### src/rtl/noc_pkg.sv
`default_nettype none
// ============================================================================
// Module   : noc_pkg
// Brief    : Shared flit format, crossbar port indices and XY route function.
// Revision : 1.0
// ============================================================================
package noc_pkg;

    localparam int NUM_PORTS = 5;
    localparam int PORT_L    = 0;
    localparam int PORT_N    = 1;
    localparam int PORT_E    = 2;
    localparam int PORT_S    = 3;
    localparam int PORT_W    = 4;

    typedef enum logic [1:0] {
        FLIT_BODY   = 2'b00,
        FLIT_HEAD   = 2'b01,
        FLIT_TAIL   = 2'b10,
        FLIT_SINGLE = 2'b11
    } flit_type_e;

    typedef struct packed {
        flit_type_e  ftype;
        logic [2:0]  dest_x;
        logic [2:0]  dest_y;
        logic [7:0]  payload;
    } flit_t;

    // Dimension-ordered routing: resolve X completely before Y.
    function automatic logic [NUM_PORTS-1:0] xy_route(
        input logic [2:0] dest_x,
        input logic [2:0] dest_y,
        input logic [2:0] x,
        input logic [2:0] y
    );
        logic [NUM_PORTS-1:0] w_route;
        w_route = '0;
        if (dest_x > x)
            w_route[PORT_E] = 1'b1;
        else if (dest_x < x)
            w_route[PORT_W] = 1'b1;
        else if (dest_y > y)
            w_route[PORT_N] = 1'b1;
        else if (dest_y < y)
            w_route[PORT_S] = 1'b1;
        else
            w_route[PORT_L] = 1'b1;
        return w_route;
    endfunction

endpackage
`default_nettype wire

### src/rtl/noc_flit_fifo.sv
`default_nettype none
// ============================================================================
// Module   : noc_flit_fifo
// Brief    : DEPTH-entry circular flit buffer with occupancy count and overflow.
// Revision : 1.0
// ============================================================================
module noc_flit_fifo #(
    parameter int DEPTH = 5,
    parameter int WIDTH = 16
) (
    input  logic                         clk,
    input  logic                         rst,
    input  logic                         push,
    input  logic                         pop,
    input  logic [WIDTH-1:0]             din,
    output logic [WIDTH-1:0]             dout,
    output logic                         full,
    output logic                         empty,
    output logic [$clog2(DEPTH+1)-1:0]   count,
    output logic                         overflow
);

    localparam int c_PW = (DEPTH > 1) ? $clog2(DEPTH) : 1;
    localparam int c_CW = $clog2(DEPTH + 1);
    localparam logic [c_PW-1:0] c_LAST = c_PW'(DEPTH - 1);
    localparam logic [c_CW-1:0] c_FULL = c_CW'(DEPTH);

    logic [WIDTH-1:0] r_mem [DEPTH];
    logic [c_PW-1:0]  r_wr_ptr;
    logic [c_PW-1:0]  r_rd_ptr;
    logic [c_CW-1:0]  r_count;
    logic             w_do_push;
    logic             w_do_pop;

    // Fullness is judged before any same-cycle pop, so a push into a full
    // buffer is dropped even when a slot frees up at the same edge.
    assign full      = (r_count == c_FULL);
    assign empty     = (r_count == '0);
    assign w_do_push = push && !full;
    assign w_do_pop  = pop && !empty;
    assign overflow  = push && full;
    assign dout      = r_mem[r_rd_ptr];
    assign count     = r_count;

    always_ff @(posedge clk) begin
        if (rst) begin
            r_wr_ptr <= '0;
            r_rd_ptr <= '0;
            r_count  <= '0;
        end else begin
            if (w_do_push)
                r_wr_ptr <= (r_wr_ptr == c_LAST) ? '0 : r_wr_ptr + 1'b1;
            if (w_do_pop)
                r_rd_ptr <= (r_rd_ptr == c_LAST) ? '0 : r_rd_ptr + 1'b1;
            case ({w_do_push, w_do_pop})
                2'b10:   r_count <= r_count + 1'b1;
                2'b01:   r_count <= r_count - 1'b1;
                default: r_count <= r_count;
            endcase
        end
    end

    always_ff @(posedge clk) begin
        if (w_do_push)
            r_mem[r_wr_ptr] <= din;
    end

endmodule
`default_nettype wire

### src/rtl/noc_input_port.sv
`default_nettype none
// ============================================================================
// Module   : noc_input_port
// Brief    : Router input port: flit buffer, XY route request, packet forward,
//            credit return and sticky protocol error flag.
// Revision : 1.0
// ============================================================================
module noc_input_port
    import noc_pkg::*;
#(
    parameter int         DEPTH   = 5,
    parameter logic [2:0] X_COORD = 3'd0,
    parameter logic [2:0] Y_COORD = 3'd0
) (
    input  logic                 clk,
    input  logic                 rst,
    input  logic [15:0]          data_i,
    input  logic                 valid_i,
    output logic                 credit_o,
    output logic [NUM_PORTS-1:0] req_o,
    input  logic                 grant_i,
    input  logic                 out_ready_i,
    output logic [15:0]          data_o,
    output logic                 valid_o,
    output logic                 error_o
);

    typedef enum logic [1:0] {
        ST_IDLE = 2'd0,
        ST_REQ  = 2'd1,
        ST_FWD  = 2'd2
    } state_e;

    state_e                 r_state;
    logic                   r_first;
    logic                   r_credit;
    logic [NUM_PORTS-1:0]   r_req;
    logic [15:0]            r_data;
    logic                   r_valid;
    logic                   r_error;

    logic [15:0]            w_fifo_dout;
    logic                   w_full;
    logic                   w_empty;
    logic [$clog2(DEPTH+1)-1:0] w_count;
    logic                   w_overflow;
    logic                   w_pop;
    logic                   w_is_head;
    logic                   w_is_tail;
    flit_t                  w_head_flit;
    logic                   w_unused;

    noc_flit_fifo #(
        .DEPTH (DEPTH),
        .WIDTH (16)
    ) u_fifo (
        .clk      (clk),
        .rst      (rst),
        .push     (valid_i),
        .pop      (w_pop),
        .din      (data_i),
        .dout     (w_fifo_dout),
        .full     (w_full),
        .empty    (w_empty),
        .count    (w_count),
        .overflow (w_overflow)
    );

    assign w_unused    = &{1'b0, w_full, w_count};
    assign w_head_flit = w_fifo_dout;
    assign w_is_head   = (w_head_flit.ftype == FLIT_HEAD) || (w_head_flit.ftype == FLIT_SINGLE);
    assign w_is_tail   = (w_head_flit.ftype == FLIT_TAIL) || (w_head_flit.ftype == FLIT_SINGLE);

    // Orphan body/tail flits in IDLE are drained so their credit still returns.
    always_comb begin
        w_pop = 1'b0;
        case (r_state)
            ST_IDLE: w_pop = !w_empty && !w_is_head;
            ST_FWD:  w_pop = !w_empty && out_ready_i;
            default: w_pop = 1'b0;
        endcase
    end

    always_ff @(posedge clk) begin
        if (rst) begin
            r_state  <= ST_IDLE;
            r_first  <= 1'b0;
            r_credit <= 1'b0;
            r_req    <= '0;
            r_data   <= '0;
            r_valid  <= 1'b0;
            r_error  <= 1'b0;
        end else begin
            r_credit <= w_pop;
            r_valid  <= 1'b0;
            if (w_overflow)
                r_error <= 1'b1;
            case (r_state)
                ST_IDLE: begin
                    if (!w_empty) begin
                        if (w_is_head) begin
                            r_req   <= xy_route(w_head_flit.dest_x, w_head_flit.dest_y,
                                                X_COORD, Y_COORD);
                            r_state <= ST_REQ;
                        end else begin
                            r_error <= 1'b1;
                        end
                    end
                end
                ST_REQ: begin
                    if (grant_i) begin
                        r_state <= ST_FWD;
                        r_first <= 1'b1;
                    end
                end
                ST_FWD: begin
                    if (w_pop) begin
                        r_data  <= w_head_flit;
                        r_valid <= 1'b1;
                        r_first <= 1'b0;
                        if (w_is_head && !r_first)
                            r_error <= 1'b1;
                        if (w_is_tail) begin
                            r_req   <= '0;
                            r_state <= ST_IDLE;
                        end
                    end
                end
                default: r_state <= ST_IDLE;
            endcase
        end
    end

    assign credit_o = r_credit;
    assign req_o    = r_req;
    assign data_o   = r_data;
    assign valid_o  = r_valid;
    assign error_o  = r_error;

endmodule
`default_nettype wire

### config.mk
export PLATFORM = ihp-sg13g2
export DESIGN_NAME = noc_input_port
export DESIGN_NICKNAME = d
export VERILOG_FILES = /design/src/rtl/noc_pkg.sv /design/src/rtl/noc_flit_fifo.sv /design/src/rtl/noc_input_port.sv
export SDC_FILE = /design/constraint.sdc
export NUM_CORES = 1
export LEC_CHECK = 0
export BUFFER_PORTS_ARGS = -buffer_cell sg13g2_buf_4
export CAP_MARGIN = 5
export CORE_ASPECT_RATIO = 1.25
export CORE_MARGIN = 25
export CORE_UTILIZATION = 53
export CTS_CLUSTER_DIAMETER = 120
export DETAILED_ROUTE_END_ITERATION = 8
export MAX_ROUTING_LAYER = Metal4
export PLACE_DENSITY = 0.77
export SLEW_MARGIN = 30
export SYNTH_ARGS = -nofsm -noshare
export SYNTH_HDL_FRONTEND = slang
export SYNTH_HIERARCHICAL = 1
export SYNTH_SLANG_ARGS = --single-unit
### constraint.sdc
create_clock -name clk -period 1.7 [get_ports clk]
set_clock_uncertainty 0.2 [all_clocks]
set_input_delay 0.255 -clock clk [delete_from_list [all_inputs] [get_ports clk]]
set_output_delay 0.255 -clock clk [all_outputs]
set_load 0.1 [all_outputs]
### Yosys cells after proc, flatten, opt, wreduce, memory -nomap -nowiden

Memory sizes are Yosys's and may differ from the RTL's. A register that Yosys moved wholly into a read port is not among the register bits.
Index checks and enable logic that the tools add are counted.

* register bits after elaboration: 36
* RAM bits: 80
* input bits: 21
* output and inout port bits: 24
* logic and storage cells: 88
* memories kept: 1

Memories
* u_fifo.r_mem: depth 5, width 16, read ports 1, clocked after Yosys merged registers in 1, wr ports 1, RTL line noc_flit_fifo.sv:28 `logic [WIDTH-1:0] r_mem [DEPTH];`

* add/subtract/negate cells: 4
* order comparisons: 2
* equality and inequality tests: 15
* mux-type cells: 33
* bitwise operators: 1
* reduce and logical (&&, ||, !) cells: 22

Operators with widths (number)
* 5-bit 2-to-1 mux: 4
* 1-bit 2-to-1 mux: 13
* 2-bit 2-to-1 mux: 6
* 3-bit 2-to-1 mux: 4
* 5-bit one-hot mux with 2 select lines: 1
* 5-bit AND reduction: 2
* 3-bit by 1-bit adder with 3-bit output, second input constant: 3
* 3-bit == test, second input constant: 3
* 2-bit == test, second input constant: 4
* 2-bit inequality test, second input constant: 4
* 2-bit by 1-bit == test with 1-bit output, second input constant: 3
* 3-bit by 1-bit greater-than comparator with 1-bit output, second input constant: 2
* 1-bit logical AND: 6
* 1-bit one-hot mux with 2 select lines: 3
* 2-bit one-hot mux with 3 select lines: 1
* 3-bit one-hot mux with 2 select lines: 1
* 2-bit nonzero test: 3
* 1-bit logical NOT: 4
* 3-bit logical NOT: 1
* 3-bit AND reduction: 1
* 3-bit by 1-bit subtractor with 3-bit output, second input constant: 1
* 2-bit logical NOT: 1
* 1-bit logical OR: 2
* 2-bit by 1-bit inequality test with 1-bit output, second input constant: 1
* 3 further kinds: 3

### Longest topological paths before layout

Gate-level depths: netlist (run 1).

* word-level depth: 8
* mapped depth: 11
* mapped depth without buffers: 9

### Modules after synthesis

Netlist (run 1), hierarchy kept.

Modules (own cells, without submodules)
* noc_flit_fifo: instances 1, cells an instance 280, area each 7662.2 um^2, sequential area each 4507.0 um^2
* noc_input_port: instances 1, cells an instance 129, area each 2284.3 um^2, sequential area each 1224.7 um^2

### Worst setup path after synthesis (run 1)

OpenSTA, ideal clock, no wires.

* path type: register -> register
* from: reg (tool-made name)
* to: reg u_fifo.r_count[1] (netlist: u_fifo/count[1])
* library setup time: 0.122 ns
* arrival time: 1.594 ns
* required time: 1.378 ns
* slack: -0.217 ns
* cell stages (with the launch flop): 12
* buffers on the path: 2
* period minus slack after synthesis: 1.917 ns
* path through: dfrbpq_1 -> buf_2 -> buf_4 -> mux4_1 -> mux2_1 -> nor2_1 -> o21ai_1 -> inv_1 -> nor2b_1 -> mux2_2 -> a21oi_1 -> nor2b_1

RTL lines
* end signal: assignment: RTL line noc_flit_fifo.sv:56 `2'b10: r_count <= r_count + 1'b1;`
* end signal: assignment: RTL line noc_flit_fifo.sv:57 `2'b01: r_count <= r_count - 1'b1;`
* end signal: assignment: RTL line noc_flit_fifo.sv:58 `default: r_count <= r_count;`
* end: declaration: RTL line noc_flit_fifo.sv:31 `logic [c_CW-1:0] r_count;`

==> results.cfg, run 1 <==
[floorplan]
ios = 45
die_h_um = 203
tapCellCount = 0
die_w_um = 173
rows = 40
core-area_um2 = 18400
die-area_um2 = 35100
initial_core_util_pct = 54.0

[worst_setup_path]
path_class = flop to flop
r2r_slack_ns = 0.09
rr_endpoint = req_o[0]$_SDFFE_PP0P_
endpoint = req_o[0]$_SDFFE_PP0P_
cp.arrival_ns = 1.65
crit_required_ns = 1.74
endpoint_kind = flop
r2r.worst_path.cells = 6
cp_max_fo = 8
cp-start-kind = flop

[sta]
drv_fanout = 1
worst_pin_slew_ns = 0.301
slew-limit-headroom_pct = 88.0
fin_crit_sh_pct = 95.0
setup_viol = 0
finalSetupTns_ns = 0
maxSlewViolCount = 0
final_hold_viol_count = 0
holdWs_ns = 0.106
max_freq_mhz = 619
rsz0062_at_grt = no
period_minus_slack_ns = 1.61

[run_status]
failed_checks = max-fanout violations
status = complete, but fails checks

[route]
dr.pass1.iters = 4
num_vias = 3751
first_iter_violations = 166
routedWlPerCell_um = 26.0
ant_nets = 0
drt-total-wl_um = 17200
via_per_inst = 5.67
drc = 0

[place]
dp.cells = 580
routabilityCongestion = 0.606
io_buffers = 42
dp_hpwl_um = 12500

[finish]
stdcell_count = 662
nNetsFinal = 674
areaGrowthSynthToFinish_pct = 33.3
diodes = 0
final_layout_size_suffix_gt1_share_pct = 18.0
multi_input_area_um2 = 3780
seq_area_um2 = 5730
nFillCells = 734

[global_routing]
grt_max_degree = 17
grt_usage_pct = 9.46
grt_pass1_wl_um = 27300
grt_overflow = 0
antenna_found_initial = 0
grt_pass1_vias = 4046

[power_and_ir_drop]
power.internal_mw = 7.92
swShare_pct = 17.8
comb_power_share_pct = 10.3
powerDensity_nw_per_um2 = 727
pwr-share-seq_pct = 49.4
p_leak_nw = 444
power_frac_clock_pct = 40.3
power_mw = 9.64
p_switching_mw = 1.71
vdd_ir_drop_max_mv = 6.72

[hold_path]
worstHoldPathType = flop to flop

[clock_tree]
cts.sinks = 117
numCtsBuffers = 49
htreeDepth = 5
clockBufferDepth = 3
clk_pin_slew_ns = 0.02
cts_tree = done
clk_latency_ns = 0.36
root_buffer = buf_8

[synth]
synth_ff_type = dfrbpq_1
synth_top_area_share_pct = 57.6
synth_warnings = 4
ys_seq_elements = 117
synth.area.top_cells = dfrbpq_1 58%, mux2_1 17%, mux4_1 6.1%
synth_most_common_cell = dfrbpq_1
yosysSeqAreaShare_pct = 57.6
yosys-top-cells-count = 117 x dfrbpq_1, 92 x mux2_1, 28 x a21oi_1, 21 x nand3_1, 21 x o21ai_1
ys_types = 35
syn_avg_cell_area_um2 = 24.3
yosysTopAreaCell = dfrbpq_1
netlist_area_um2 = 9950
syn_inst = 409

[job]
cap_violations = 0
[registers in the layout (all words and copies together), names as in the netlist, named ones only]
register / cells
credit_o: 1
data_o: 16
error_o: 1
r_first: 1
r_state: 2
req_o: 3
u_fifo/count: 3
u_fifo/r_mem: 80
u_fifo/r_rd_ptr: 3
u_fifo/r_wr_ptr: 3
valid_o: 1
[logic make-up after synthesis]
kind of cell    share of synthesized area, %
other cells                            0.219
xor+xnor                               0.730
buf+inv                                 4.27
simple gates                            7.84
flops                                   57.6
compound gates                          5.00
mux                                     24.3
[layout by cell type, fill, tap and decap left out, drive strengths merged, types with 16 or more instances in the layout]
| master | instances |
|---|---|
| buf | 136 |
| tiehi | 117 |
| dfrbpq | 117 |
| mux2 | 99 |
| a21oi | 28 |
| o21ai | 21 |
| nand3 | 21 |
| dlygate4sd3 | 20 |
| inv | 17 |
| mux4 | 16 |
[how the worst min path moves through the flow]
stage                                          to  cells after the start                           from
global placement          data_o[15]$_SDFFE_PP0P_                      2        data_o[15]$_SDFFE_PP0P_
finish                    data_o[15]$_SDFFE_PP0P_                      2        data_o[15]$_SDFFE_PP0P_
floorplan                    r_first$_SDFFE_PP0P_                      2           r_first$_SDFFE_PP0P_
detailed placement        data_o[15]$_SDFFE_PP0P_                      2        data_o[15]$_SDFFE_PP0P_
global route        u_fifo/r_mem[4][13]$_DFFE_PP_                      1  u_fifo/r_mem[4][13]$_DFFE_PP_
CTS                       data_o[15]$_SDFFE_PP0P_                      2        data_o[15]$_SDFFE_PP0P_
[layout make-up]
cell class,count,share of cell area (%)
tie,119,6.51
timing repair buffer,107,9.73
multi-input combinational,253,28.5
inverter,6,0.260
sequential,117,43.2
clock inverter,11,0.451
clock buffer,49,11.3
[layer usage]
metal,share of wire [%],global-route usage [%],vias to the layer above,wire [um]
Metal1,-,-,1978,-
Metal2,58,18.2,1736,9980
Metal3,40,10.0,37,6970
Metal4,1.7,0,0,292
Metal5,0,-,-,0
[per-stage QoR]
stage               util, %  instance area, um^2  setup slack, ns
finish                 71.9                13300           0.0851
global route           71.9                13300           0.0329
CTS                    71.8                13200           0.0360
detailed placement     61.6                11300           0.0588
global placement       61.6                11300            0.118
floorplan                 -                10900           0.0353
[worst max-delay path, stage by stage (launching register included)]
cell	delay (ns)
dfrbpq_2	0.20
buf_2	0.21
mux4_1	0.28
mux2_1	0.15
or3_1	0.19
nor4_2	0.13
mux2_1	0.13
[repair_timing]
| item | CTS | global route |
|---|---|---|
| endpoints found under the hold margin | 91 | 0 |
| setup buffers | 0 | 2 |
| resized for setup | 0 | 3 |
| endpoints found under the setup margin | 0 | 6 |
| hold buffers | 20 | 0 |
[power groups by stage]
stage               registers, mW  clock network, mW  logic, mW
floorplan                    4.75                  0      0.748
global placement             4.78                  0      0.917
detailed placement           4.79                  0      0.943
CTS                          4.77               3.90      0.985
global route                 4.81               4.06       1.07
finish                       4.76               3.88      0.995
Power figures use the tool's default switching activity.
==> inputs of run 2 (changes only) <==
- CORE_ASPECT_RATIO: 1.25 -> not set
- CORE_MARGIN: 25 -> not set
==> run 2 against run 1 <==
Against the previous run:
- the run still ends with max-fanout violations unresolved
- clock-buffer cell count unchanged
- combinational power barely moved
- non-clock buffer count down 3
- worst setup slack got worse by 0.0014 ns
- power shrank 17%
- sequential share of layout area up 2.4 points
- critical path type unchanged
- critical endpoint unchanged
- largest power group unchanged
==> results.cfg, run 2 (same netlist as run 1, synthesis figures left out) <==
[sta]
finalSetupTns_ns = 0
fin_crit_sh_pct = 95.1
setup_viol = 0
period_minus_slack_ns = 1.62
rsz0062_at_grt = yes
max_freq_mhz = 619
slew-limit-headroom_pct = 84.8
holdWs_ns = 0.105
worst_pin_slew_ns = 0.381
drv_fanout = 1
fin_ws_ns = 0.0836
final_hold_viol_count = 0
maxSlewViolCount = 0

[route]
first_iter_violations = 120
num_vias = 3674
dr.pass1.iters = 4
drc = 0
ant_nets = 0
drt-total-wl_um = 16500
routedWlPerCell_um = 25.1
via_per_inst = 5.58

[power_and_ir_drop]
pwr-share-seq_pct = 59.6
p_switching_mw = 1.46
vdd_ir_drop_max_mv = 5.44
swShare_pct = 18.3
p_leak_nw = 432
power.internal_mw = 6.53
powerDensity_nw_per_um2 = 635
comb_power_share_pct = 12.4
power_frac_clock_pct = 28.0
power_mw = 7.99

[floorplan]
die-area_um2 = 29600
die_h_um = 172
rows = 35
tapCellCount = 0
core-area_um2 = 18000
die_w_um = 172
initial_core_util_pct = 55.2
ios = 45

[clock_tree]
htreeDepth = 5
cts_tree = done
clockBufferDepth = 3
clk_pin_slew_ns = 0.04
clk_latency_ns = 0.42
numCtsBuffers = 49
root_buffer = buf_4
cts.sinks = 117

[finish]
final_cell_mix = 117 x tiehi, 116 x dfrbpq_1, 92 x mux2_1
nFillCells = 782
nNetsFinal = 671
layout_commonest_cell = tiehi
stdcell_area_um2 = 12600
regMostFlops = u_fifo/r_mem
stdcell_count = 659
fin_util_pct = 69.7
largest_reg_flops = 80
final_layout_size_suffix_gt1_share_pct = 17.6
diodes = 0
areaGrowthSynthToFinish_pct = 26.4

[worst_setup_path]
r2r.worst_path.cells = 6
rr_endpoint = req_o[0]$_SDFFE_PP0P_
cp-start-kind = flop
worst-path-buf-inv = 1
crit_family = multiplexers
cp_max_fo = 5
cpPeakStageDelay_ns = 0.30
cp_slowest_cell = mux4_1
path_cells = buf_1 -> mux4_1 -> mux2_1 -> or3_1 -> nor4_2 -> mux2_1
cp.arrival_ns = 1.72
r2r_slack_ns = 0.08
crit_required_ns = 1.80
cp_common_cell = mux2_1
endpoint_kind = flop
path_class = flop to flop

[place]
place_ws_ns = 0.0547
place_area_um2 = 11300
dp.cells = 577
io_buffers = 42
routabilityCongestion = 0.562
dp_hpwl_um = 12300

[global_routing]
grt_pass1_vias = 4100
grt_max_degree = 17
antenna_found_initial = 0
grt_usage_pct = 10.8
grt_overflow = 0
grt_pass1_wl_um = 26500

[hold_path]
worstHoldPathType = flop to flop
min_delay_path_depth = 2
hp-start = req_o[2]$_SDFFE_PP0P_
min_to = req_o[2]$_SDFFE_PP0P_

[run_status]
status = complete, but fails checks
failed_checks = max-fanout violations

[job]
cap_violations = 0
run 2: changes by cell type in the layout (fill, tap and decap cells not counted), sizes merged:
cell  delta
buf      -3
run 2: what timing repair did:
action | 4_1_cts | 5_1_grt
setup endpoints to repair | 0 | 8
gates resized for setup | 0 | 3
hold endpoints to repair | 103 | 0
setup buffers | 0 | 2
hold buffers | 20 | 0
run 2: routing by layer:
layer,GRT usage (%),vias up,wire [um],part of all wire (%)
Metal3,12.6,43,7470,45
Metal1,-,1961,-,-
Metal2,19.3,1670,8800,53
Metal4,0,0,252,1.5
Metal5,-,-,0,0
run 2: tightest hold or removal path, delay by kind of cell (launching register included):
| family | cells | cell delay [ns] |
|---|---|---|
| compound gates | 1 | 0.05 |
| simple gates | 1 | 0.04 |
| flops | 1 | 0.18 |
run 2: power groups by stage:
stage	sequential (mW)	combinational, mW	clock, mW
after CTS	4.76	0.986	2.26
after global placement	4.79	0.923	0
after detailed placement	4.80	0.946	0
after global routing	4.81	1.08	2.41
final	4.76	0.993	2.23
after floorplan	4.75	0.748	0
run 2: layout make-up:
class | instances | area [um^2] | share of cell area (%)
inverters | 6 | 34.5 | 0.274
tie cells | 119 | 864 | 6.87
clock inverters | 11 | 59.9 | 0.476
repair buffers | 104 | 1250 | 9.94
multi-input cells | 253 | 3780 | 30.0
flip-flops and latches | 117 | 5730 | 45.6
clock buffers | 49 | 856 | 6.81
run 2: worst max path at each step:
| stage | endpoint | depth (start not counted) | start | slack (ns) |
|---|---|---|---|---|
| after floorplan | u_fifo/count[1]$_SDFFE_PP0P_ | 11 | flop | 0.04 |
| after global placement | req_o[1]$_SDFFE_PP0P_ | 6 | flop | 0.11 |
| after detailed placement | req_o[0]$_SDFFE_PP0P_ | 6 | flop | 0.05 |
| after CTS | req_o[0]$_SDFFE_PP0P_ | 6 | flop | 0.05 |
| after global routing | u_fifo/count[1]$_SDFFE_PP0P_ | 9 | flop | -0.02 |
| final | req_o[0]$_SDFFE_PP0P_ | 6 | flop | 0.08 |
==> inputs of run 3 (changes only) <==
- ABC_CLOCK_PERIOD_IN_PS: not set -> 1900
- BUFFER_PORTS_ARGS: -buffer_cell sg13g2_buf_4 -> -buffer_cell sg13g2_buf_2
- CORE_UTILIZATION: 53 -> 60
- PLACE_DENSITY: 0.77 -> 0.83
- clock period: 1.7 -> 1.9 ns (I/O delays scaled with it)
==> run 3 against run 2 <==
Against the previous run:
- the run still ends with max-fanout violations unresolved
- core utilization is 7.1 points higher
- largest power group unchanged
- maximum frequency is 8.4% lower
- via count up 1.4%
- wire length increased by 3.6%
- combinational power fell by 12%
- clock-buffer cell count stayed put
==> results.cfg, run 3 (same netlist as run 1, synthesis figures left out) <==
[run_status]
status = complete, but fails checks
failed_checks = max-fanout violations

[clock_tree]
numCtsBuffers = 49
cts.sinks = 117
cts_tree = done
clk_latency_ns = 0.42
clockBufferDepth = 3
clk_pin_slew_ns = 0.04
htreeDepth = 5
root_buffer = buf_4

[worst_setup_path]
cp-start-kind = flop
path_class = flop to flop
path_cells = mux4_1 -> mux2_1 -> nor2_1 -> o21ai_1 -> inv_2 -> nor2b_2 -> a221oi_1 -> a21oi_1 -> nor2b_1
endpoint_kind = flop
worst-path-buf-inv = 1
cp_max_fo = 6
cpPeakStageDelay_ns = 0.26
crit_family = multiplexers
cp.arrival_ns = 1.86
cp_slowest_cell = mux4_1
crit_required_ns = 1.99

[global_routing]
grt_pass1_vias = 4055
grt_usage_pct = 12.5
antenna_found_initial = 0
grt_overflow = 0
grt_max_degree = 17
grt_pass1_wl_um = 27600

[floorplan]
rows = 33
initial_core_util_pct = 62.2
ios = 45
die_w_um = 164
tapCellCount = 0
die-area_um2 = 26800
die_h_um = 164
core-area_um2 = 16000

[sta]
final_hold_viol_count = 0
max_freq_mhz = 567
holdWs_ns = 0.111
fin_crit_sh_pct = 92.9
finalSetupTns_ns = 0
drv_fanout = 1
period_minus_slack_ns = 1.77
worst_pin_slew_ns = 0.342
maxSlewViolCount = 0
slew-limit-headroom_pct = 86.4
setup_viol = 0
rsz0062_at_grt = no

[finish]
final_cell_mix = 117 x dfrbpq_1, 117 x tiehi, 92 x mux2_1
regMostFlops = u_fifo/r_mem
diodes = 0
nNetsFinal = 663
areaGrowthSynthToFinish_pct = 23.5
largest_reg_flops = 80
final_layout_size_suffix_gt1_share_pct = 17.2
nFillCells = 597
stdcell_count = 651

[route]
drt-total-wl_um = 17100
dr.pass1.iters = 4
num_vias = 3725
first_iter_violations = 206
ant_nets = 0
drc = 0
via_per_inst = 5.72
routedWlPerCell_um = 26.3

[power_and_ir_drop]
comb_power_share_pct = 12.2
power_mw = 7.15
p_leak_nw = 324
power_frac_clock_pct = 28.3
powerDensity_nw_per_um2 = 582
power.internal_mw = 5.82
swShare_pct = 18.6
p_switching_mw = 1.33
vdd_ir_drop_max_mv = 5.57
pwr-share-seq_pct = 59.5

[place]
routabilityCongestion = 0.575
io_buffers = 42
dp_hpwl_um = 11900
dp.cells = 570

[hold_path]
worstHoldPathType = flop to flop

[job]
cap_violations = 0
run 3: cell count changes in the layout (fill, tap and decap cells not counted), sizes merged:
cell / before / now
buf: 133 / 125
run 3: final cells by class:
class	count	area [um^2]	share of cell area, %
multi-input combinational	253	3770	30.7
tie	119	864	7.03
sequential	117	5730	46.7
clock buffer	49	856	6.97
timing repair buffer	96	967	7.87
inverter	6	34.5	0.281
clock inverter	11	59.9	0.487
run 3: worst register-to-register path, delay by kind of cell, from the launching register on:
| family | cells | stage delay [ns] |
|---|---|---|
| flops | 1 | 0.25 |
| buf+inv | 1 | 0.09 |
| mux | 2 | 0.44 |
| compound gates | 3 | 0.31 |
| simple gates | 3 | 0.37 |
run 3: power groups by stage:
stage | sequential (mW) | combinational, mW | clock [mW]
after global placement | 4.26 | 0.798 | 0
after detailed placement | 4.29 | 0.820 | 0
after floorplan | 4.25 | 0.660 | 0
final | 4.25 | 0.869 | 2.02
after CTS | 4.26 | 0.857 | 2.03
after global routing | 4.30 | 0.944 | 2.17
run 3: timing repair:
action,CTS,global route
hold buffers,20,0
endpoints found under the setup margin,0,6
hold endpoints to repair,96,0
setup buffers,0,1
resized for setup,0,2
run 3: worst paths after layout:
kind                               start                            to  slack (ns)  depth (start not counted)
setup / recovery                    flop  u_fifo/count[1]$_SDFFE_PP0P_        0.13                          9
hold / removal    data_o[6]$_SDFFE_PP0P_        data_o[6]$_SDFFE_PP0P_        0.11                          2
setup reg to reg                    flop  u_fifo/count[1]$_SDFFE_PP0P_        0.13                          9
hold reg to reg   data_o[6]$_SDFFE_PP0P_        data_o[6]$_SDFFE_PP0P_        0.11                          2
run 3: layer usage:
layer   global-route usage (%)  up-vias  share of wire (%)  routed length, um
Metal5                       -        -                  0                  0
Metal4                       0        0                2.5                434
Metal3                    13.4       72                 41               6980
Metal2                    24.0     1710                 57               9690
Metal1                       -     1943                  -                  -
run 3: stage by stage:
step / utilization, % / area (um^2) / setup slack, ns
floorplan: - / 10800 / 0.0325
global placement: 69.0 / 11000 / 0.155
detailed placement: 69.0 / 11000 / 0.0900
CTS: 76.8 / 12300 / 0.0757
global route: 76.8 / 12300 / 0.0179
finish: 76.8 / 12300 / 0.135
